This design was run with modified .lib files in place of the original ASAP7 PDK's. Gate delays, capacitances and power were changed (see the excerpt below), so these are not the results of the original ASAP7. The PDK's .lef, .gds and wire RC files are unchanged.

==> src/rtl/ciclo_lavado.sv <==
// Wash-cycle sequencer: turns payment grants into timed fill/agitate/rinse/spin/dry phases.
// Define ENCOLAR_EN to add a one-deep pending-grant buffer; by default busy grants are rejected.
module ciclo_lavado #(
    parameter int T_LLENADO  = 2,
    parameter int T_LAVADO   = 4,
    parameter int T_ENJUAGUE = 3,
    parameter int T_CENTRIF  = 2,
    parameter int T_SECADO   = 5,
    parameter int CNT_W      = 8
) (
    input  logic       clk,
    input  logic       rst,
    input  logic       SECADO,
    input  logic       LAVADO,
    input  logic       LAVADO_PESADO,
    input  logic       puerta_cerrada,
    input  logic       cancelar,
    output logic       ocupado,
    output logic       puerta_bloqueada,
    output logic       llenar,
    output logic       agitar,
    output logic       enjuagar,
    output logic       centrifugar,
    output logic       secar,
    output logic       fin,
    output logic       rechazo,
    output logic [2:0] estado
);

    typedef enum logic [2:0] {
        ST_IDLE,
        ST_ESPERA,
        ST_LLENADO,
        ST_LAVADO,
        ST_ENJUAGUE,
        ST_CENTRIF,
        ST_SECADO,
        ST_FIN
    } estado_t;

    typedef enum logic [1:0] {
        M_NINGUNO,
        M_SECADO,
        M_LAVADO,
        M_PESADO
    } modo_t;

    // Counter reload values are length-1: a phase of length L spends L cycles in its state.
    localparam logic [CNT_W-1:0] C_LLENADO    = CNT_W'(T_LLENADO - 1);
    localparam logic [CNT_W-1:0] C_LAVADO     = CNT_W'(T_LAVADO - 1);
    localparam logic [CNT_W-1:0] C_LAVADO_P   = CNT_W'(2 * T_LAVADO - 1);
    localparam logic [CNT_W-1:0] C_ENJUAGUE   = CNT_W'(T_ENJUAGUE - 1);
    localparam logic [CNT_W-1:0] C_ENJUAGUE_P = CNT_W'(2 * T_ENJUAGUE - 1);
    localparam logic [CNT_W-1:0] C_CENTRIF    = CNT_W'(T_CENTRIF - 1);
    localparam logic [CNT_W-1:0] C_SECADO     = CNT_W'(T_SECADO - 1);
    localparam logic [CNT_W-1:0] UNO          = CNT_W'(1);

    estado_t          est, est_n;
    modo_t            modo, modo_n, modo_grant;
    logic [CNT_W-1:0] cnt, cnt_n;
    logic             hay_grant;
    logic             rech_n;
    logic             pesado;

`ifdef ENCOLAR_EN
    logic  buf_full, buf_full_n;
    modo_t buf_modo, buf_modo_n;
`endif

    assign estado    = est;
    assign hay_grant = SECADO | LAVADO | LAVADO_PESADO;
    assign pesado    = (modo == M_PESADO);

    always_comb begin
        modo_grant = M_NINGUNO;
        if (LAVADO_PESADO) begin
            modo_grant = M_PESADO;
        end else if (LAVADO) begin
            modo_grant = M_LAVADO;
        end else if (SECADO) begin
            modo_grant = M_SECADO;
        end
    end

    always_comb begin
        est_n  = est;
        modo_n = modo;
        rech_n = 1'b0;
        cnt_n  = (cnt != '0) ? cnt - UNO : '0;
`ifdef ENCOLAR_EN
        buf_full_n = buf_full;
        buf_modo_n = buf_modo;
`endif

        // Grants outside IDLE are busy; the state case below may still clear the buffer.
        if (hay_grant && est != ST_IDLE) begin
`ifdef ENCOLAR_EN
            if (!buf_full) begin
                buf_full_n = 1'b1;
                buf_modo_n = modo_grant;
            end else begin
                rech_n = 1'b1;
            end
`else
            rech_n = 1'b1;
`endif
        end

        unique case (est)
            ST_IDLE: begin
                cnt_n = '0;
                if (hay_grant) begin
                    est_n  = ST_ESPERA;
                    modo_n = modo_grant;
                end
`ifdef ENCOLAR_EN
                else if (buf_full) begin
                    est_n      = ST_ESPERA;
                    modo_n     = buf_modo;
                    buf_full_n = 1'b0;
                end
`endif
            end

            ST_ESPERA: begin
                if (cancelar) begin
                    est_n  = ST_IDLE;
                    modo_n = M_NINGUNO;
`ifdef ENCOLAR_EN
                    buf_full_n = 1'b0;
`endif
                end else if (puerta_cerrada) begin
                    if (modo == M_SECADO) begin
                        est_n = ST_SECADO;
                        cnt_n = C_SECADO;
                    end else begin
                        est_n = ST_LLENADO;
                        cnt_n = C_LLENADO;
                    end
                end
            end

            ST_LLENADO, ST_LAVADO, ST_ENJUAGUE: begin
                if (cancelar) begin
                    // Abort still drains the drum with a full spin.
                    est_n = ST_CENTRIF;
                    cnt_n = C_CENTRIF;
`ifdef ENCOLAR_EN
                    buf_full_n = 1'b0;
`endif
                end else if (cnt == '0) begin
                    if (est == ST_LLENADO) begin
                        est_n = ST_LAVADO;
                        cnt_n = pesado ? C_LAVADO_P : C_LAVADO;
                    end else if (est == ST_LAVADO) begin
                        est_n = ST_ENJUAGUE;
                        cnt_n = pesado ? C_ENJUAGUE_P : C_ENJUAGUE;
                    end else begin
                        est_n = ST_CENTRIF;
                        cnt_n = C_CENTRIF;
                    end
                end
            end

            ST_CENTRIF: begin
                if (cnt == '0) begin
                    est_n = ST_FIN;
                end
            end

            ST_SECADO: begin
                if (cancelar || cnt == '0) begin
                    est_n = ST_FIN;
                    cnt_n = '0;
                end
`ifdef ENCOLAR_EN
                if (cancelar) begin
                    buf_full_n = 1'b0;
                end
`endif
            end

            ST_FIN: begin
                est_n  = ST_IDLE;
                modo_n = M_NINGUNO;
                cnt_n  = '0;
`ifdef ENCOLAR_EN
                if (buf_full) begin
                    est_n      = ST_ESPERA;
                    modo_n     = buf_modo;
                    buf_full_n = 1'b0;
                end
`endif
            end

            default: begin
                est_n  = ST_IDLE;
                modo_n = M_NINGUNO;
                cnt_n  = '0;
            end
        endcase
    end

    // Outputs are decoded from the next state so they line up with the registered state.
    always_ff @(posedge clk or negedge rst) begin
        if (!rst) begin
            est              <= ST_IDLE;
            modo             <= M_NINGUNO;
            cnt              <= '0;
            ocupado          <= 1'b0;
            puerta_bloqueada <= 1'b0;
            llenar           <= 1'b0;
            agitar           <= 1'b0;
            enjuagar         <= 1'b0;
            centrifugar      <= 1'b0;
            secar            <= 1'b0;
            fin              <= 1'b0;
            rechazo          <= 1'b0;
`ifdef ENCOLAR_EN
            buf_full         <= 1'b0;
            buf_modo         <= M_NINGUNO;
`endif
        end else begin
            est              <= est_n;
            modo             <= modo_n;
            cnt              <= cnt_n;
            ocupado          <= (est_n != ST_IDLE);
            puerta_bloqueada <= (est_n == ST_LLENADO) || (est_n == ST_LAVADO) ||
                                (est_n == ST_ENJUAGUE) || (est_n == ST_CENTRIF) ||
                                (est_n == ST_SECADO);
            llenar           <= (est_n == ST_LLENADO);
            agitar           <= (est_n == ST_LAVADO);
            enjuagar         <= (est_n == ST_ENJUAGUE);
            centrifugar      <= (est_n == ST_CENTRIF);
            secar            <= (est_n == ST_SECADO);
            fin              <= (est_n == ST_FIN);
            rechazo          <= rech_n;
`ifdef ENCOLAR_EN
            buf_full         <= buf_full_n;
            buf_modo         <= buf_modo_n;
`endif
        end
    end

endmodule

==> config.mk <==
export PLATFORM = asap7
export DESIGN_NAME = ciclo_lavado
export DESIGN_NICKNAME = d
export VERILOG_FILES = /design/src/rtl/ciclo_lavado.sv
export SDC_FILE = /design/constraint.sdc
export NUM_CORES = 1
export LEC_CHECK = 0
export BC_NLDM_LIB_FILES = /design/modified/asap7sc7p5t_AO_RVT_FF_nldm_211120.lib /design/modified/asap7sc7p5t_INVBUF_RVT_FF_nldm_220122.lib /design/modified/asap7sc7p5t_OA_RVT_FF_nldm_211120.lib /design/modified/asap7sc7p5t_SIMPLE_RVT_FF_nldm_211120.lib /design/modified/asap7sc7p5t_SEQ_RVT_FF_nldm_220123.lib
export BUFFER_PORTS_ARGS = -buffer_cell BUFx2_ASAP7_75t_R
export CAP_MARGIN = 10
export CORE_MARGIN = 1
export CORE_UTILIZATION = 40
export CORNER = BC
export DETAILED_ROUTE_END_ITERATION = 7
export PLACE_DENSITY_LB_ADDON = 0.1
export SLEW_MARGIN = 40
export SYNTH_ARGS = -nofsm -noshare
export SYNTH_HDL_FRONTEND = slang
export SYNTH_SLANG_ARGS = --single-unit
export TNS_END_PERCENT = 30
==> constraint.sdc <==
# times in ps, capacitances in fF
create_clock -name clk -period 340 [get_ports clk]
set_clock_uncertainty 5 [all_clocks]
set_input_delay 51 -clock clk [delete_from_list [all_inputs] [get_ports clk]]
set_output_delay 51 -clock clk [all_outputs]
set_load 1 [all_outputs]
==> asap7_excerpts/config.mk <==
# Excerpt of asap7/config.mk
# A value set with ?= is a default, which the design's own settings replace.
export DONT_USE_CELLS          = *x1p*_ASAP7* *xp*_ASAP7*
export DONT_USE_CELLS          += SDF* ICG*
export MIN_ROUTING_LAYER       ?= M2
export MIN_CLK_ROUTING_LAYER   ?= M4
export MAX_ROUTING_LAYER       ?= M7
==> asap7_excerpts/tech.lef <==
# Excerpt of asap7/lef/asap7_tech_1x_201209.lef
LAYER M1
  TYPE ROUTING ;
  DIRECTION VERTICAL ;
  PITCH 0.036 ;
  WIDTH 0.018 ;
END M1
LAYER M2
  TYPE ROUTING ;
  DIRECTION HORIZONTAL ;
  WIDTH 0.018 ;
  PITCH 0.045 0.036 ;
END M2
LAYER M3
  TYPE ROUTING ;
  DIRECTION VERTICAL ;
  PITCH 0.036 ;
  WIDTH 0.018 ;
END M3
LAYER M4
  TYPE ROUTING ;
  DIRECTION HORIZONTAL ;
  PITCH 0.048 ;
  WIDTH 0.024 ;
END M4
LAYER M5
  TYPE ROUTING ;
  DIRECTION VERTICAL ;
  PITCH 0.048 ;
  WIDTH 0.024 ;
END M5
LAYER M6
  TYPE ROUTING ;
  DIRECTION HORIZONTAL ;
  PITCH 0.064 ;
  WIDTH 0.032 ;
END M6
LAYER M7
  TYPE ROUTING ;
  DIRECTION VERTICAL ;
  PITCH 0.064 ;
  WIDTH 0.032 ;
  TYPE ROUTING ;
  DIRECTION VERTICAL ;
END M7
# Excerpt of asap7/lef/asap7sc7p5t_28_R_1x_220121a.lef
SITE asap7sc7p5t
  CLASS CORE ;
  SIZE 0.054 BY 0.270 ;
END asap7sc7p5t
==> asap7_excerpts/setRC.tcl <==
# Excerpt of asap7/setRC.tcl
# Resistance in kohm and capacitance in fF, per um of wire. Final timing uses extracted values instead.
set_layer_rc -layer M2 -resistance 4.62311E-02 -capacitance 1.84542E-01
set_layer_rc -layer M3 -resistance 3.63251E-02 -capacitance 1.53955E-01
set_layer_rc -layer M4 -resistance 2.03083E-02 -capacitance 1.89434E-01
set_layer_rc -layer M5 -resistance 1.93005E-02 -capacitance 1.71593E-01
set_layer_rc -layer M6 -resistance 1.18619E-02 -capacitance 1.76146E-01
set_layer_rc -layer M7 -resistance 1.25311E-02 -capacitance 1.47030E-01
set_wire_rc -signal -resistance 3.23151E-02 -capacitance 1.73323E-01
set_wire_rc -clock -resistance 5.13971E-02 -capacitance 1.44549E-01
==> asap7_excerpts/modified/cells.lib <==
/* Modified .lib (not the original ASAP7 values) */
/* Excerpt of the modified library that the flow read. Cells: for some kinds of gate, the type with
   the most instances after synthesis (run 1). Some cells of the worst setup path after layout (run
   1) are included. Delay tables are given for some arcs of that path, cut to the rows and columns
   near its slews and loads. Of an arc's conditions, only those that set its delay on the path are
   kept. Further tables are examples, with their first few index points only. Units and nominal
   conditions, the same in each file, are given once. Everything else is left out. */
/* /design/modified/asap7sc7p5t_AO_RVT_FF_nldm_211120.lib (modified) */
library (asap7sc7p5t_AO_RVT_FF_nldm_211120) {
  delay_model : table_lookup;
  capacitive_load_unit (1,ff);
  leakage_power_unit : "1pW";
  time_unit : "1ps";
  voltage_unit : "1V";
  nom_voltage : 0.77;
  lu_table_template (delay_template_7x7_x1) {
    variable_1 : input_net_transition;
    variable_2 : total_output_net_capacitance;
  }
  power_lut_template (power_template_7x7_x1) {
    variable_1 : input_transition_time;
    variable_2 : total_output_net_capacitance;
  }
  cell (AO21x1_ASAP7_75t_R) {
    area : 0.08748;
    leakage_power () {
      value : 36.9068;
    }
    pin (Y) {
      direction : output;
      function : "(A1 * A2) + (B)";
      internal_power () {
        related_pin : "B";
        when : "(!A1 * !A2)";
        rise_power (power_template_7x7_x1) {
          index_1 ("5, 10, 20");
          index_2 ("0.72, 1.44");
          values ( \
            "0.0884397, 0.0926003", \
            "0.0841932, 0.0876168", \
            "0.0817068, 0.0848102" \
          );
        }
      }
    }
    pin (A1) {
      direction : input;
      capacitance : 0.558007;
    }
    pin (A2) {
      direction : input;
      capacitance : 0.570756;
    }
    pin (B) {
      direction : input;
      capacitance : 0.571017;
    }
  }
  cell (AO221x1_ASAP7_75t_R) {
    area : 0.1458;
    pin (Y) {
      direction : output;
      function : "(A1 * A2) + (B1 * B2) + (C)";
      timing () {
        related_pin : "A1";
        timing_sense : positive_unate;
        timing_type : combinational;
        when : "(A2 * !B1 * !B2 * !C)";
        cell_rise (delay_template_7x7_x1) {
          index_1 ("10, 20");
          index_2 ("1.44, 2.88");
          values ( \
            "37.8256, 44.8226", \
            "42.6335, 49.6067" \
          );
        }
      }
    }
    pin (A1) {
      direction : input;
      capacitance : 0.471958;
    }
    pin (A2) {
      direction : input;
      capacitance : 0.441191;
    }
    pin (B1) {
      direction : input;
      capacitance : 0.513392;
    }
    pin (B2) {
      direction : input;
      capacitance : 0.483827;
    }
    pin (C) {
      direction : input;
      capacitance : 0.480971;
    }
  }
}
/* /design/modified/asap7sc7p5t_INVBUF_RVT_FF_nldm_220122.lib (modified) */
library (asap7sc7p5t_INVBUF_RVT_FF_nldm_211120) {
  lu_table_template (delay_template_7x7_x1) {
    variable_1 : input_net_transition;
    variable_2 : total_output_net_capacitance;
  }
  cell (BUFx2_ASAP7_75t_R) {
    area : 0.0729;
    leakage_power () {
      value : 38.2706;
    }
    pin (Y) {
      direction : output;
      function : "A";
      timing () {
        related_pin : "A";
        timing_sense : positive_unate;
        timing_type : combinational;
        cell_rise (delay_template_7x7_x1) {
          index_1 ("5, 10");
          index_2 ("1.44, 2.88");
          values ( \
            "13.0897, 15.4487", \
            "14.6625, 17.0155" \
          );
        }
      }
    }
    pin (A) {
      direction : input;
      capacitance : 0.646287;
    }
  }
  cell (INVx1_ASAP7_75t_R) {
    area : 0.04374;
    leakage_power () {
      value : 14.6773;
    }
    pin (Y) {
      direction : output;
      function : "!A";
    }
    pin (A) {
      direction : input;
      capacitance : 0.74525;
    }
  }
  cell (INVx6_ASAP7_75t_R) {
    area : 0.11664;
    pin (Y) {
      direction : output;
      function : "!A";
      timing () {
        related_pin : "A";
        timing_sense : negative_unate;
        timing_type : combinational;
        cell_rise (delay_template_7x7_x1) {
          index_1 ("10, 20, 40");
          index_2 ("5.76, 11.52");
          values ( \
            "13.815, 18.9797", \
            "18.019, 24.8474", \
            "23.8551, 32.9799" \
          );
        }
      }
    }
    pin (A) {
      direction : input;
      capacitance : 4.21452;
    }
  }
}
/* /design/modified/asap7sc7p5t_OA_RVT_FF_nldm_211120.lib (modified) */
library (asap7sc7p5t_OA_RVT_FF_nldm_211120) {
  lu_table_template (delay_template_7x7_x1) {
    variable_1 : input_net_transition;
    variable_2 : total_output_net_capacitance;
  }
  power_lut_template (power_template_7x7_x1) {
    variable_1 : input_transition_time;
    variable_2 : total_output_net_capacitance;
  }
  cell (OA21x2_ASAP7_75t_R) {
    area : 0.10206;
    leakage_power () {
      value : 75.7715;
    }
    pin (Y) {
      direction : output;
      function : "(A1 * B) + (A2 * B)";
      timing () {
        related_pin : "A1";
        timing_sense : positive_unate;
        timing_type : combinational;
        cell_rise (delay_template_7x7_x1) {
          index_1 ("5, 10, 20");
          index_2 ("1.44, 2.88");
          values ( \
            "19.2517, 22.3666", \
            "21.0506, 24.1662", \
            "24.4996, 27.5831" \
          );
        }
      }
      internal_power () {
        related_pin : "B";
        when : "(!A1 * A2)";
        rise_power (power_template_7x7_x1) {
          index_1 ("5, 10, 20");
          index_2 ("1.44, 2.88, 5.76");
          values ( \
            "0.172458, 0.180439, 0.189333", \
            "0.167772, 0.175223, 0.184589", \
            "0.163994, 0.169326, 0.172611" \
          );
        }
      }
    }
    pin (A1) {
      direction : input;
      capacitance : 0.618357;
    }
    pin (A2) {
      direction : input;
      capacitance : 0.64849;
    }
    pin (B) {
      direction : input;
      capacitance : 0.636321;
    }
  }
}
/* /design/modified/asap7sc7p5t_SIMPLE_RVT_FF_nldm_211120.lib (modified) */
library (asap7sc7p5t_SIMPLE_RVT_FF_nldm_250407) {
  lu_table_template (delay_template_7x7) {
    variable_1 : input_net_transition;
    variable_2 : total_output_net_capacitance;
  }
  cell (AND2x4_ASAP7_75t_R) {
    area : 0.1458;
    pin (Y) {
      direction : output;
      function : "(A * B)";
      timing () {
        related_pin : "A";
        timing_sense : positive_unate;
        timing_type : combinational;
        cell_rise (delay_template_7x7) {
          index_1 ("40, 80");
          index_2 ("2.88, 5.76");
          values ( \
            "27.5462, 31.2108", \
            "32.1882, 35.9536" \
          );
        }
      }
    }
    pin (A) {
      direction : input;
      capacitance : 1.36523;
    }
    pin (B) {
      direction : input;
      capacitance : 1.31563;
    }
  }
  cell (AND3x1_ASAP7_75t_R) {
    area : 0.08748;
    cell_leakage_power : 31.5963;
    leakage_power () {
      value : 31.5963;
    }
    pin (Y) {
      direction : output;
      function : "(A * B * C)";
    }
    pin (A) {
      direction : input;
      capacitance : 0.79052;
    }
    pin (B) {
      direction : input;
      capacitance : 0.741061;
    }
    pin (C) {
      direction : input;
      capacitance : 0.780955;
    }
  }
  cell (AND4x2_ASAP7_75t_R) {
    area : 0.11664;
    pin (Y) {
      direction : output;
      function : "(A * B * C * D)";
      timing () {
        related_pin : "A";
        timing_sense : positive_unate;
        timing_type : combinational;
        cell_rise (delay_template_7x7) {
          index_1 ("40, 80");
          index_2 ("2.88, 5.76, 11.52");
          values ( \
            "51.2133, 58.875, 71.7239", \
            "60.9372, 68.599, 81.6792" \
          );
        }
      }
    }
    pin (A) {
      direction : input;
      capacitance : 0.794786;
    }
    pin (B) {
      direction : input;
      capacitance : 0.742507;
    }
    pin (C) {
      direction : input;
      capacitance : 0.739754;
    }
    pin (D) {
      direction : input;
      capacitance : 0.761209;
    }
  }
  cell (NAND2x1_ASAP7_75t_R) {
    area : 0.08748;
    cell_leakage_power : 54.7671;
    leakage_power () {
      value : 54.7671;
    }
    pin (Y) {
      direction : output;
      function : "(!A) + (!B)";
    }
    pin (A) {
      direction : input;
      capacitance : 1.20846;
    }
    pin (B) {
      direction : input;
      capacitance : 1.21022;
    }
  }
  cell (NAND2x2_ASAP7_75t_R) {
    area : 0.1458;
    pin (Y) {
      direction : output;
      function : "(!A) + (!B)";
      timing () {
        related_pin : "A";
        timing_sense : negative_unate;
        timing_type : combinational;
        cell_fall (delay_template_7x7) {
          index_1 ("20, 40");
          index_2 ("2.88, 5.76, 11.52");
          values ( \
            "9.88074, 13.4373, 19.7906", \
            "11.7777, 16.0507, 23.3034" \
          );
        }
      }
    }
    pin (A) {
      direction : input;
      capacitance : 2.35098;
    }
    pin (B) {
      direction : input;
      capacitance : 2.48837;
    }
  }
  cell (NOR2x1_ASAP7_75t_R) {
    area : 0.08748;
    cell_leakage_power : 35.7809;
    leakage_power () {
      value : 35.7809;
    }
    pin (Y) {
      direction : output;
      function : "(!A * !B)";
      timing () {
        related_pin : "A";
        timing_sense : negative_unate;
        timing_type : combinational;
        cell_rise (delay_template_7x7) {
          index_1 ("5, 10");
          index_2 ("0.72, 1.44, 2.88");
          values ( \
            "7.13901, 9.12662, 13.0141", \
            "8.42133, 10.4724, 14.3794" \
          );
        }
      }
    }
    pin (A) {
      direction : input;
      capacitance : 1.08944;
    }
    pin (B) {
      direction : input;
      capacitance : 1.10419;
    }
  }
  cell (OR3x1_ASAP7_75t_R) {
    area : 0.08748;
    cell_leakage_power : 48.0524;
    leakage_power () {
      value : 48.0524;
    }
    pin (Y) {
      direction : output;
      function : "(A) + (B) + (C)";
      timing () {
        related_pin : "A";
        timing_sense : positive_unate;
        timing_type : combinational;
        cell_rise (delay_template_7x7) {
          index_1 ("5, 10, 20");
          index_2 ("0.72, 1.44");
          values ( \
            "10.1852, 12.3074", \
            "11.62, 13.7449", \
            "13.5799, 15.7353" \
          );
        }
      }
    }
    pin (A) {
      direction : input;
      capacitance : 0.562178;
    }
    pin (B) {
      direction : input;
      capacitance : 0.527341;
    }
    pin (C) {
      direction : input;
      capacitance : 0.55579;
    }
  }
  cell (TIEHIx1_ASAP7_75t_R) {
    area : 0.04374;
    cell_leakage_power : 0.527556;
    leakage_power () {
      value : 0.527556;
    }
    pin (H) {
      direction : output;
      function : "1";
    }
  }
  cell (XNOR2x2_ASAP7_75t_R) {
    area : 0.16038;
    cell_leakage_power : 95.7063;
    leakage_power () {
      value : 95.7063;
    }
    pin (Y) {
      direction : output;
      function : "(A * B) + (!A * !B)";
      timing () {
        related_pin : "A";
        timing_sense : non_unate;
        timing_type : combinational;
        cell_rise (delay_template_7x7) {
          index_1 ("5, 10");
          index_2 ("1.44, 2.88");
          values ( \
            "27.7853, 30.8236", \
            "29.3335, 32.3791" \
          );
        }
      }
    }
    pin (A) {
      direction : input;
      capacitance : 1.01731;
    }
    pin (B) {
      direction : input;
      capacitance : 0.95348;
    }
  }
}
/* /design/modified/asap7sc7p5t_SEQ_RVT_FF_nldm_220123.lib (modified) */
library (asap7sc7p5t_SEQ_RVT_FF_nldm_220123) {
  lu_table_template (delay_template_7x7) {
    variable_1 : input_net_transition;
    variable_2 : total_output_net_capacitance;
  }
  power_lut_template (passive_power_template_7x1) {
    variable_1 : input_transition_time;
  }
  cell (DFFASRHQNx1_ASAP7_75t_R) {
    area : 0.37908;
    leakage_power () {
      value : 80.0818;
    }
    pin (QN) {
      direction : output;
      function : "IQN";
      timing () {
        related_pin : "CLK";
        timing_sense : non_unate;
        timing_type : rising_edge;
        cell_rise (delay_template_7x7) {
          index_1 ("20, 40");
          index_2 ("1.44, 2.88, 5.76");
          values ( \
            "54.5452, 61.6601, 73.4685", \
            "59.3358, 66.4527, 78.2602" \
          );
        }
      }
    }
    pin (CLK) {
      direction : input;
      capacitance : 0.649066;
      internal_power () {
        when : "(!D * !RESETN * !SETN * !QN)";
        rise_power (passive_power_template_7x1) {
          index_1 ("5, 10, 20");
          values ( \
            "0.177285, 0.17472, 0.172235" \
          );
        }
      }
    }
    pin (D) {
      direction : input;
      capacitance : 0.804223;
    }
    pin (RESETN) {
      direction : input;
      capacitance : 1.03575;
    }
    pin (SETN) {
      direction : input;
      capacitance : 1.50215;
    }
    ff (IQN,IQNN) {
      clear : "!SETN";
      clocked_on : "CLK";
      next_state : "!D";
      preset : "!RESETN";
    }
  }
}
Results with the modified .lib:
# After elaboration in Yosys (flattened, before gate mapping)

Cells that the tools add are included.

$add $sub $neg: 1
Equal/unequal tests: 17
Mux-type cells: 30
Bitwise logic cells: 2
Reductions and logical operators: 15

Operator list:

| kind                  | count |
|---|---|
| $mux W8               | 6 |
| $mux W3               | 14 |
| $pmux W8 S4           | 1 |
| $eq A3 B3 Y1 const B  | 8 |
| $pmux W3 S6           | 1 |
| $eq A3 B2 Y1 const B  | 4 |
| $reduce_bool A3 Y1    | 3 |
| $logic_not A8 Y1      | 1 |
| $mux W2               | 4 |
| $reduce_bool A8 Y1    | 1 |
| $sub A8 B1 Y8 const B | 1 |
| $pmux W2 S3           | 1 |
| $logic_or A1 B1 Y1    | 5 |
| $ne A2 B2 Y1 const B  | 2 |
| $eq A3 B1 Y1 const B  | 1 |
| $logic_not A3 Y1      | 1 |
| $mux W1               | 3 |
| $reduce_and A3 Y1     | 1 |
| $reduce_or A3 Y1      | 1 |
| $eq A2 B1 Y1 const B  | 1 |
| $eq A2 B2 Y1 const B  | 1 |
| $or A1 B1 Y1          | 2 |
| $reduce_or A2 Y1      | 1 |
| $logic_and A1 B1 Y1   | 1 |

Flip-flop bits (word level): 22
Output and inout port bits: 12
Logic and storage cells: 77

# Logic depth before layout (Yosys ltp)

Gate-level depths: netlist (run 1).

Depth in word-level cells: 11
Mapped depth: 8

# Worst setup path after synthesis (run 1)

OpenSTA, ideal clock, no wires.

Path kind: reg-to-reg
From: register cnt[0]
To: register llenar
Library setup time: 18.5 ps
Arrival time: 256.0 ps
Required time: 316.5 ps
Setup slack: 60.5 ps
Cell stages (with the launch flop): 7
Buffers on the path: 0
Cell sequence: DFFASRHQNx1 AND4x2 AND2x4 AO221x1 NAND2x2 INVx6 AND3x2

Word-level cells in the longest chain between the ends: 5
Elaborated cells between the ends (all ways): 8

RTL lines:

| what                                          | line          | source |
|---|---|---|
| start: declaration                            | 60            | `logic [CNT_W-1:0] cnt, cnt_n;` |
| start signal: assignment                      | 226           | `cnt <= cnt_n;` |
| $logic_not A8 Y1 (*)                          | 151, 166, 172 |  |
| $mux W3 or $logic_or A1 B1 Y1 (tied branches) | 151, 172      |  |
| $mux W3 (on tied branches)                    | 144, 172      |  |
| $pmux W3 S6 (*)                               | 109           | `unique case (est)` |
| named net est_n[1]                            | 58            | `estado_t est, est_n;` |
| $eq A3 B2 Y1 (*)                              | 231           | `llenar <= (est_n == ST_LLENADO);` |
| end signal: assignment                        | 231           |  |
| end: declaration                              | 20            | `output logic llenar,` |

Mark *: on every way through the listed nets, which the timed path passes. The rest lies on a longest branch.
A chain may end at the register's enable or synchronous reset.

# Worst setup path after layout (run 1)

From: register cnt[0]
To: register agitar

Word-level cells in the longest chain between the ends: 5
Elaborated cells between the ends (all ways): 8

RTL lines:

| what                                          | line          | source |
|---|---|---|
| $logic_not A8 Y1 (*)                          | 151, 166, 172 |  |
| $mux W3 or $logic_or A1 B1 Y1 (tied branches) | 151, 172      |  |
| $mux W3 (on tied branches)                    | 144, 172      |  |
| $pmux W3 S6 (*)                               | 109           |  |
| named net est_n[1]                            | 58            |  |
| $eq A3 B2 Y1 (*)                              | 232           | `agitar <= (est_n == ST_LAVADO);` |
| end signal: assignment                        | 232           |  |
| end: declaration                              | 21            | `output logic agitar,` |

Marked as above.

# Use of the excerpt's cells after synthesis (run 1)

Cells by type:

| library cell                  | count | area (um^2) |
|---|---|---|
| DFFASRHQNx1                   | 22    | 8.340 |
| INVx1                         | 16    | 0.700 |
| OA21x2                        | 9     | 0.919 |
| AO21x1                        | 9     | 0.787 |
| AND3x1                        | 8     | 0.700 |
| NOR2x1                        | 7     | 0.612 |
| NAND2x1                       | 6     | 0.525 |
| OR3x1                         | 4     | 0.350 |
| BUFx2                         | 4     | 0.292 |
| XNOR2x2                       | 2     | 0.321 |
| AO221x1                       | 2     | 0.292 |
| NAND2x2                       | 2     | 0.292 |
| AND2x4                        | 1     | 0.146 |
| AND4x2                        | 1     | 0.117 |
| INVx6                         | 1     | 0.117 |
| TIEHIx1                       | 1     | 0.044 |
| types not in the excerpt (20) | 40    | 4.418 |
| total                         | 135   | 18.969 |

# Worst setup path after layout (run 1), arc by arc

Extracted parasitics: loads include the wires, and delays are computed at the effective capacitance, not at the whole load.

Path kind: reg-to-reg
Launch clock arrival: 39.9 ps

Arc by arc:

| library cell | pins      | edge in and out | input wire delay (ps) | slew at the input (ps) | load (fF) | arc delay (ps) |
|---|---|---|---|---|---|---|
| DFFASRHQNx1  | CLK -> QN | rise -> rise    | 0.0                   | 36.9                   | 4.54      | 72.3 |
| AND4x2       | A -> Y    | rise -> rise    | 0.4                   | 46.7                   | 7.29      | 63.3 |
| AND2x4       | A -> Y    | rise -> rise    | 1.6                   | 44.9                   | 3.22      | 28.4 |
| AO221x1      | A1 -> Y   | rise -> rise    | 0.3                   | 13.7                   | 2.43      | 44.3 |
| NAND2x2      | A -> Y    | rise -> fall    | 0.2                   | 32.5                   | 6.38      | 15.6 |
| INVx6        | A -> Y    | fall -> rise    | 0.4                   | 29.4                   | 5.41      | 20.1 |
| AND3x2       | A -> Y    | rise -> rise    | 0.8                   | 24.4                   | 0.87      | 33.9 |

Arrival time: 321.6 ps
Required time: 359.8 ps
Setup slack: 38.1 ps

Results with the modified .lib:
==> reports/summary.txt, run 1 <==
status -> finished, final reports clean
flops & latches, synth -> 22
WL final -> 334 um
dpl ws -> 46.28 ps
Max Fclk -> 3.313 GHz
CTS buffer count -> 3
nets@finish -> 183
htree depth -> 1
ys async rst share -> 100.0%
fin crit period -> 301.9 ps
total clock sinks -> 22
Buffers on Ports -> 18
routed via count -> 1,329
Detail Route M3 WL -> 163 um
Yosys top cell by area -> DFFASRHQNx1
Peak VDD IR -> 3.639 mV
worst-path maximum fanout -> 7
Critical R2R Capture -> agitar
Placed Cells incl. Taps -> 221
R2R depth -> 6
Post-Syn Instances -> 135
Die Area -> 78.96 um^2
RSZ-0062 raised after global routing -> false
top post-synthesis cells by area -> DFFASRHQNx1 44%, OA21x2 4.8%, AO21x1 4.2%
fin. max-slew vios -> 0
top cell type's share of synthesized area -> 43.97%
M2 WL -> 133 um
Core Area -> 46.29 um^2
M4 routed WL -> 26 um
clock slew at reported path FFs -> 37 ps
Top Ports -> 19
critical path's slowest cell -> DFFASRHQNx1
Starting Density -> 40.98%
GRT overflow -> 0
Root Driver -> BUFx2
max FFs per register -> 8
Commonest cells post-synth -> 22 x DFFASRHQNx1, 16 x INVx1, 9 x AO21x1, 9 x OA21x2, 8 x AND3x1
Critical R2R Launch -> cnt[0]
Die Ht -> 8.886 um
Max stage delay on crit path -> 72 ps
vias in the first global route -> 1,208
HPWL Detailed -> 256.3 um
reg2reg setup slack -> 38 ps
DR top layer -> M5
DR iter-0 viols -> 16
Initial DRT Pass Iterations -> 3
setup violators final -> 0
Setup WS post-layout -> 38.15 ps
Post-Layout Cell Count -> 225
CTS tree -> done
Max-Cap Viols -> 0
Syn Std Cell Area -> 18.97 um^2
Remaining DRCs -> 0
CP arrival -> 322 ps
Final Wtd Congestion -> 0.5115
layout cell share with drive strength beyond 1 -> 37.14%
setup TNS -> 0 ps
worst-margin pin slew -> 93.32 ps
post-synthesis sequential area ratio -> 43.97%
CP Capture Type -> register
ANT cells -> 0
Final Hold Vio Count -> 0
Die W -> 8.886 um
Worst Hold Class -> in2async
period utilisation layout -> 88.78%
hold slack -> 7.004 ps
Post-CTS Setup Inserts -> 0
average wire per standard cell -> 1.484 um
global-route wire length before repair -> 547 um
relative slew slack -> 70.84%
antenna-violating nets left -> 0
Post-CTS Resized -> 0
Cell Rows -> 25
Clk Latency, worst-skew pair -> 40 ps
required time of the critical path -> 360 ps
leakage -> 5.617 nW
largest register by flop count -> cnt
P&R area growth vs syn -> 19.98%
CP Cell Sequence -> AND4x2, AND2x4, AO221x1, NAND2x2, INVx6, AND3x2
Main synth FF type -> DFFASRHQNx1
GRT Util Overall -> 5.489%
top-count cell post-synth -> DFFASRHQNx1
number of unique standard cell types used by synthesis -> 36
drt via density -> 5.907
Synth Warn # -> 1
Setup CP Type -> reg2reg
startpoint types -> register
CTS Hold Buffers Added -> 0
syn_area_per_cell -> 0.1405 um^2
Power Dens Cells -> 20,860 mW/mm^2
largest net degree at the start of global routing -> 23
CTS max path bufs -> 2
==> power breakdown <==
group          switching (mW)  total (mW)  leakage, nW  internal [mW]
logic                   0.203       0.320         4.51          0.118
clock network          0.0394      0.0490       0.0868        0.00958
registers              0.0341       0.105         1.02         0.0713
total                   0.276       0.475         5.62          0.199
==> area by class of cell <==
cell class | instances | area [um^2]
Clock buffer | 3 | 0.2187
Clock inverter | 1 | 0.08748
Fill cell | 249 | 23.53
Inverter | 22 | 1.166
Multi-Input combinational cell | 85 | 9.040
Sequential cell | 22 | 8.340
Tap cell | 50 | 1.458
Tie cell | 22 | 0.9623
Timing Repair Buffer | 20 | 1.487
==> stage by stage <==
stage	util (%)	power, mW	cell area (um^2)
after floorplan	-	0.3787	19.89
after global placement	48.50	0.4261	22.45
after detailed placement	48.50	0.4279	22.45
after CTS	49.17	0.4790	22.76
after global routing	49.17	0.4979	22.76
final	49.17	0.4749	22.76
==> per-layer routing <==
metal  up-vias  GRT usage (%)
M1         519              -
M2         737          12.28
M3          61          10.69
M4          12          2.008
M5           0          1.827
M6           0              0
M7           -              0
==> worst max path at each step <==
stage	cells past startpoint	from	to
after floorplan	6	cnt[0]	llenar
after global placement	6	cnt[0]	agitar
after detailed placement	6	cnt[0]	agitar
after CTS	6	cnt[0]	agitar
after global routing	6	cnt[0]	agitar
final	6	cnt[0]	agitar
==> placed cells by master (no fill, tap or decap), drive strengths merged <==
cell type / Yosys / layout
DFFASRHQN: 22 / 22
BUF: 5 / 23
OA211: 5 / 5
AO32: 1 / 1
OR2: 3 / 3
AND3: 11 / 11
AND4: 2 / 2
NOR3: 1 / 1
NOR2: 7 / 7
AOI21: 4 / 4
AND2: 7 / 7
OR5: 1 / 1
AO221: 2 / 2
OR4: 2 / 2
NAND2: 8 / 8
INV: 22 / 23
OA33: 1 / 1
OA21: 9 / 9
TIEHI: 1 / 22
OR3: 5 / 5
AOI221: 2 / 2
AO21: 9 / 9
OAI21: 2 / 2
AO33: 1 / 1
XNOR2: 2 / 2
==> cells by family (layout without fill, tap and decap cells) <==
| group | Yosys count | after routing | synth area share (%) |
|---|---|---|---|
| buffers and inverters | 27 | 46 | 8.148 |
| XOR/XNOR | 2 | 2 | 1.691 |
| AND/OR/NAND/NOR | 47 | 47 | 24.37 |
| flip-flops | 22 | 22 | 43.97 |
| other | 1 | 22 | 0.2306 |
| AO/OA/AOI/OAI | 36 | 36 | 21.60 |
==> critical path, delay by kind of cell (launching register included) <==
kind | cells | cell delay, ps
flops | 1 | 72
compound gates | 1 | 44
simple gates | 4 | 141
buf+inv | 1 | 20
No activity file was read; power rests on OpenSTA's default activity.
==> inputs of run 2 (changes only) <==
Settings changed: CORE_ASPECT_RATIO set to 0.75, GPL_TIMING_DRIVEN set to 0.
Results with the modified .lib:
==> reports/summary.txt, run 2 (synthesis gave the netlist of run 1 again) <==
status -> finished, final reports clean
drt via density -> 6.073 (+2.8%)
Die Ht -> 7.963 um (-10%)
P&R area growth vs syn -> 19.37%
Starting Density -> 42.43% (+1.5 points)
DR iter-0 viols -> 44 (+28)
Cell Rows -> 21 (-16%)
Buffers & Inverters on Critical Path -> 1 (unchanged)
Final Hold Vio Count -> 0 (unchanged)
antenna-violating nets left -> 0 (unchanged)
fin crit period -> 300.8 ps (-1.063 ps)
# fillers -> 247 (-0.80%)
Post-Layout Cell Count -> 219 (-2.7%)
ANT cells -> 0 (unchanged)
required time of the critical path -> 358 ps (-2 ps)
clock slew at reported path FFs -> 32 ps (-5 ps)
Post-CTS Resized -> 0 (unchanged)
vias in the first global route -> 1,227 (+1.6%)
Peak VDD IR -> 4.239 mV (+16%)
most frequent cells in the layout -> 25 x BUFx2, 22 x DFFASRHQNx1, 22 x TIEHIx1
commonest non-fill, non-tap cell in the layout -> BUFx2
worst-margin pin slew -> 93.06 ps (-0.2595 ps)
setup violators final -> 0 (unchanged)
CP Cell Sequence -> AND4x2, AND2x4, AO221x1, NAND2x2, INVx6, AND3x2
Buffers on Ports -> 18 (unchanged)
Placed Cells incl. Taps -> 216 (-2.3%)
largest register by flop count -> cnt
Setup CP Type -> reg2reg
Clk Latency, worst-skew pair -> 38 ps (-2 ps)
CP Capture Type -> register
WL final -> 334 um (unchanged)
routed via count -> 1,330 (+0.075%)
fin. max-slew vios -> 0 (unchanged)
Core Area -> 44.70 um^2 (-3.4%)
Max-Cap Viols -> 0 (unchanged)
CTS Hold Buffers Added -> 0 (unchanged)
Remaining DRCs -> 0 (unchanged)
GRT overflow -> 0 (unchanged)
Die W -> 9.951 um (+12%)
max FFs per register -> 8 (unchanged)
HPWL Detailed -> 256.3 um (unchanged)
RSZ-0062 raised after global routing -> false
total clock sinks -> 22 (unchanged)
critical path's slowest cell -> DFFASRHQNx1
CP arrival -> 318 ps (-3 ps)
average wire per standard cell -> 1.525 um (+2.7%)
layout cell share with drive strength beyond 1 -> 37.85% (+0.71 points)
CTS tree -> done
Power Dens Cells -> 20,770 mW/mm^2 (-0.45%)
setup TNS -> 0 ps (unchanged)
Root Driver -> BUFx2
Post-CTS Setup Inserts -> 0 (unchanged)
Max Fclk -> 3.325 GHz (+0.35%)
Worst Hold Class -> in2async
Die Area -> 79.24 um^2 (+0.35%)
critical path's top delay family -> simple AND/OR/NAND/NOR gates
CTS buffer count -> 3 (unchanged)
period utilisation layout -> 88.47% (-0.31 points)
startpoint types -> register
Max stage delay on crit path -> 72 ps (about the same)
largest net degree at the start of global routing -> 23 (unchanged)
Initial DRT Pass Iterations -> 4 (+1)
GRT Util Overall -> 5.600% (+0.11 points)
CTS max path bufs -> 2 (unchanged)
worst-path maximum fanout -> 7 (unchanged)
Final Wtd Congestion -> 0.5073 (-0.82%)
leakage -> 5.635 nW (+0.30%)
relative slew slack -> 70.92% (+0.081 points)
htree depth -> 1 (unchanged)
Top Ports -> 19 (unchanged)
global-route wire length before repair -> 564 um (+3.1%)
nets@finish -> 186 (+1.6%)
-- run 2: cell count changes in the layout (fill, tap and decap cells not counted) --
cell	before	now
BUFx2	21	25
BUFx3	2	1
INVx4	1	0
-- run 2: path summary, 6_finish.rpt --
path                       startpoint       to  slack (ps)  cells past startpoint
max                            cnt[0]   llenar          39                      6
min                               rst  ocupado           8                      1
max reg2reg                    cnt[0]   llenar          39                      6
min reg2reg                   modo[1]  modo[1]          65                      2
max in group asynchronous         rst   cnt[3]         295                      1
min in group clk               SECADO  rechazo          31                      2
-- run 2: final cells by class --
| class | count | area (um^2) | share of cell area [%] |
|---|---|---|---|
| well taps | 42 | 1.225 | 5.409 |
| repair buffers | 18 | 1.312 | 5.795 |
| tie cells | 22 | 0.9623 | 4.250 |
| multi-input cells | 85 | 9.040 | 39.92 |
| plain buffers | 5 | 0.3791 | 1.674 |
| inverters | 22 | 1.166 | 5.151 |
| flip-flops and latches | 22 | 8.340 | 36.83 |
| clock buffers | 3 | 0.2187 | 0.9659 |
-- run 2: metrics by stage --
| step | hold slack (ps) | util (%) | power [mW] | worst slack [ps] | area, um^2 |
|---|---|---|---|---|---|
| 2_1_floorplan | 25.38 | - | 0.3787 | 60.49 | 19.89 |
| 3_3_place_gp | 57.56 | 50.16 | 0.4275 | 45.54 | 22.42 |
| 3_5_place_dp | 58.04 | 50.16 | 0.4294 | 44.97 | 22.42 |
| 4_1_cts | 10.15 | 50.65 | 0.4732 | 37.94 | 22.64 |
| 5_1_grt | 9.373 | 50.65 | 0.4950 | 31.13 | 22.64 |
| 6_report | 7.547 | 50.65 | 0.4703 | 39.21 | 22.64 |
-- run 2: where the power goes --
group	internal [mW]	switching (mW)
clock network	0.00840	0.0340
registers	0.0712	0.0251
logic	0.119	0.212
total	0.199	0.271
-- run 2: per-layer routing --
metal	vias up	global-route usage (%)	wire length (um)	share of wire, %
M1	524	-	-	-
M2	724	12.87	133	40
M3	72	10.82	162	49
M4	10	2.462	30	9.0
M5	0	1.206	7	2.1
M6	0	0	0	0
M7	-	0	0	0
==> inputs of run 3 (changes only) <==
Settings changed: ABC_AREA set to 1, CORE_UTILIZATION 40 to 33.
Results with the modified .lib:
==> reports/summary.txt, run 3 <==
average wire per standard cell -> 1.463 um (-4.1%)
Max Fclk -> 3.208 GHz (-3.5%)
Pwr Total -> 0.5440 mW (+16%)
area share of and/or/nand/nor cells after synthesis -> 35.62% (+11 points)
status -> finished, final reports clean
leakage -> 7.173 nW (+27%)
largest register by flop count -> cnt
htree depth -> 1 (unchanged)
max FFs per register -> 8 (unchanged)
Main synth FF type -> DFFASRHQNx1
Yosys top cell by area -> DFFASRHQNx1
Commonest cells post-synth -> 36 x NOR2x1, 22 x DFFASRHQNx1, 22 x INVx1, 17 x NAND2x1, 10 x OAI21x1
period utilisation layout -> 91.67% (+3.2 points)
Critical R2R Launch -> cnt[0]
drt via density -> 5.309 (-13%)
fin. max-slew vios -> 0 (unchanged)
antenna-violating nets left -> 0 (unchanged)
Die Area -> 101.6 um^2 (+28%)
Final Hold Vio Count -> 0 (unchanged)
Die Ht -> 8.981 um (+13%)
Initial DRT Pass Iterations -> 3 (-1)
Post-Layout Cell Count -> 259 (+18%)
adder-cell share of the synthesized area -> 0% (unchanged)
flops & latches, synth -> 22 (unchanged)
Post-CTS Setup Inserts -> 0 (unchanged)
Power Dens Cells -> 21,380 mW/mm^2 (+2.9%)
Top Ports -> 19 (unchanged)
CTS tree -> done
compound-gate portion of the synthesized area -> 15.23% (-6.4 points)
XOR/XNOR share of the synthesized area -> 1.496% (-0.20 points)
dpl ws -> 36.52 ps (-8.457 ps)
Final Wtd Congestion -> 0.5037 (-0.71%)
Setup WS post-layout -> 28.31 ps (-10.90 ps)
Post-Syn Instances -> 166 (+23%)
Placed Cells incl. Taps -> 255 (+18%)
CP Capture Type -> register
worst-path maximum fanout -> 9 (+2)
setup violators final -> 0 (unchanged)
Starting Density -> 34.41% (-8.0 points)
nets@finish -> 217 (+17%)
total clock sinks -> 22 (unchanged)
RSZ-0062 raised after global routing -> false
sequential cell area -> 8.340 um^2 (unchanged)
reg2reg setup slack -> 28 ps (-11 ps)
Root Driver -> BUFx2
Cell Rows -> 25 (+19%)
top post-synthesis cells by area -> DFFASRHQNx1 39%, NOR2x1 15%, NAND2x1 6.9%
number of unique standard cell types used by synthesis -> 26 (-28%)
GRT Util Overall -> 4.963% (-0.64 points)
worst-margin pin slew -> 120.7 ps (+27.59 ps)
layout cell share with drive strength beyond 1 -> 28.23% (-9.6 points)
Buffers on Ports -> 18 (unchanged)
global-route wire length before repair -> 623 um (+10%)
Post-CTS Resized -> 0 (unchanged)
required time of the critical path -> 360 ps (+2 ps)
Critical R2R Capture -> enjuagar
ys async rst share -> 100.0% (unchanged)
Peak VDD IR -> 4.478 mV (+5.6%)
top-count cell post-synth -> NOR2x1
Syn Std Cell Area -> 21.45 um^2 (+13%)
largest family of logic cells by synthesized area -> simple AND/OR/NAND/NOR gates
syn_area_per_cell -> 0.1292 um^2 (-8.1%)
Clk Latency, worst-skew pair -> 41 ps (+3 ps)
Remaining DRCs -> 0 (unchanged)
commonest non-fill, non-tap cell in the layout -> NOR2x1
Setup CP Type -> reg2reg
setup TNS -> 0 ps (unchanged)
R2R depth -> 9 (+3)
CTS buffer count -> 3 (unchanged)
area of the multi-input gates -> 11.23 um^2 (+24%)
Max-Cap Viols -> 0 (unchanged)
startpoint types -> register
# fillers -> 361 (+46%)
CP arrival -> 331 ps (+13 ps)
ANT cells -> 0 (unchanged)
Synth Warn # -> 1 (unchanged)
P&R area growth vs syn -> 18.63%
CTS Hold Buffers Added -> 0 (unchanged)
DR iter-0 viols -> 47 (+6.8%)
relative slew slack -> 62.30% (-8.6 points)
post-synthesis sequential area ratio -> 38.89% (-5.1 points)
WL final -> 379 um (+13%)
vias in the first global route -> 1,341 (+9.3%)
clock slew at reported path FFs -> 39 ps (+7 ps)
top cell type's share of synthesized area -> 38.89% (-5.1 points)
most frequent cells in the layout -> 36 x NOR2x1, 22 x INVx1, 22 x BUFx2, 22 x DFFASRHQNx1, 22 x TIEHIx1
GRT overflow -> 0 (unchanged)
Worst Hold Class -> in2async
CP startpoint -> cnt[0]
Critical Path Sink -> enjuagar
Core Area -> 62.33 um^2 (+39%)
routed via count -> 1,375 (+3.4%)
largest net degree at the start of global routing -> 23 (unchanged)
fin crit period -> 311.7 ps (+10.90 ps)
CTS max path bufs -> 2 (unchanged)
HPWL Detailed -> 303 um (+18%)
Die W -> 11.31 um (+14%)
-- run 3: cell count changes after synthesis, moves of 4 or more --
cell / delta
INVx1: +6
AND3x1: -5
NOR2x1: +29
OR3x1: -4
OAI21x1: +8
NAND2x1: +11
OA211x2: -4
-- run 3: worst min-delay path by stage --
stage	end	slack, ps	cells after the start
2_1_floorplan	agitar	25	0
3_3_place_gp	llenar	58	1
3_5_place_dp	llenar	58	1
4_1_cts	llenar	5	1
5_1_grt	llenar	4	1
6_report	llenar	2	1
-- run 3: final cells by class --
type | instances | area share [%]
multi-input cells | 112 | 44.13
flip-flops and latches | 22 | 32.78
inverters | 28 | 6.017
well taps | 50 | 5.731
repair buffers | 18 | 5.158
tie cells | 22 | 3.782
plain buffers | 3 | 1.203
clock buffers | 3 | 0.8596
clock inverters | 1 | 0.3438
-- run 3: cells by family after synthesis --
kind of cell / after synthesis
AO/OA/AOI/OAI: 31
XOR/XNOR: 2
buffers and inverters: 31
flip-flops: 22
other: 1
AND/OR/NAND/NOR: 79
-- run 3: where the power goes --
part	switching, mW	internal [mW]
Clock	0.0410	0.00961
Sequential	0.0267	0.0693
Combinational	0.283	0.114
-- run 3: layer usage --
layer	vias to the layer above	track usage (%)	wire, um
M7	-	0	0
M6	0	0	0
M5	0	1.411	8
M4	9	1.747	30
M3	59	9.587	179
M2	736	11.42	160
M1	571	-	-
-- run 3: stage by stage --
step	cell area, um^2	util, %	hold slack [ps]
global placement	25.14	40.33	57.80
CTS	25.44	40.82	5.093
floorplan	22.37	-	25.38
finish	25.44	40.82	2.097
global route	25.44	40.82	4.254
detailed placement	25.14	40.33	57.99
-- run 3: critical path, cell delays in order, from the launching register on --
cell and delay (ps):
DFFASRHQNx1 76, NAND2x2 24, NOR2x2 22, NAND2x2 31
INVx4 25, OAI21x1 18, NAND2x1 10, OAI21x1 46
INVx4 19, NOR2x1 13
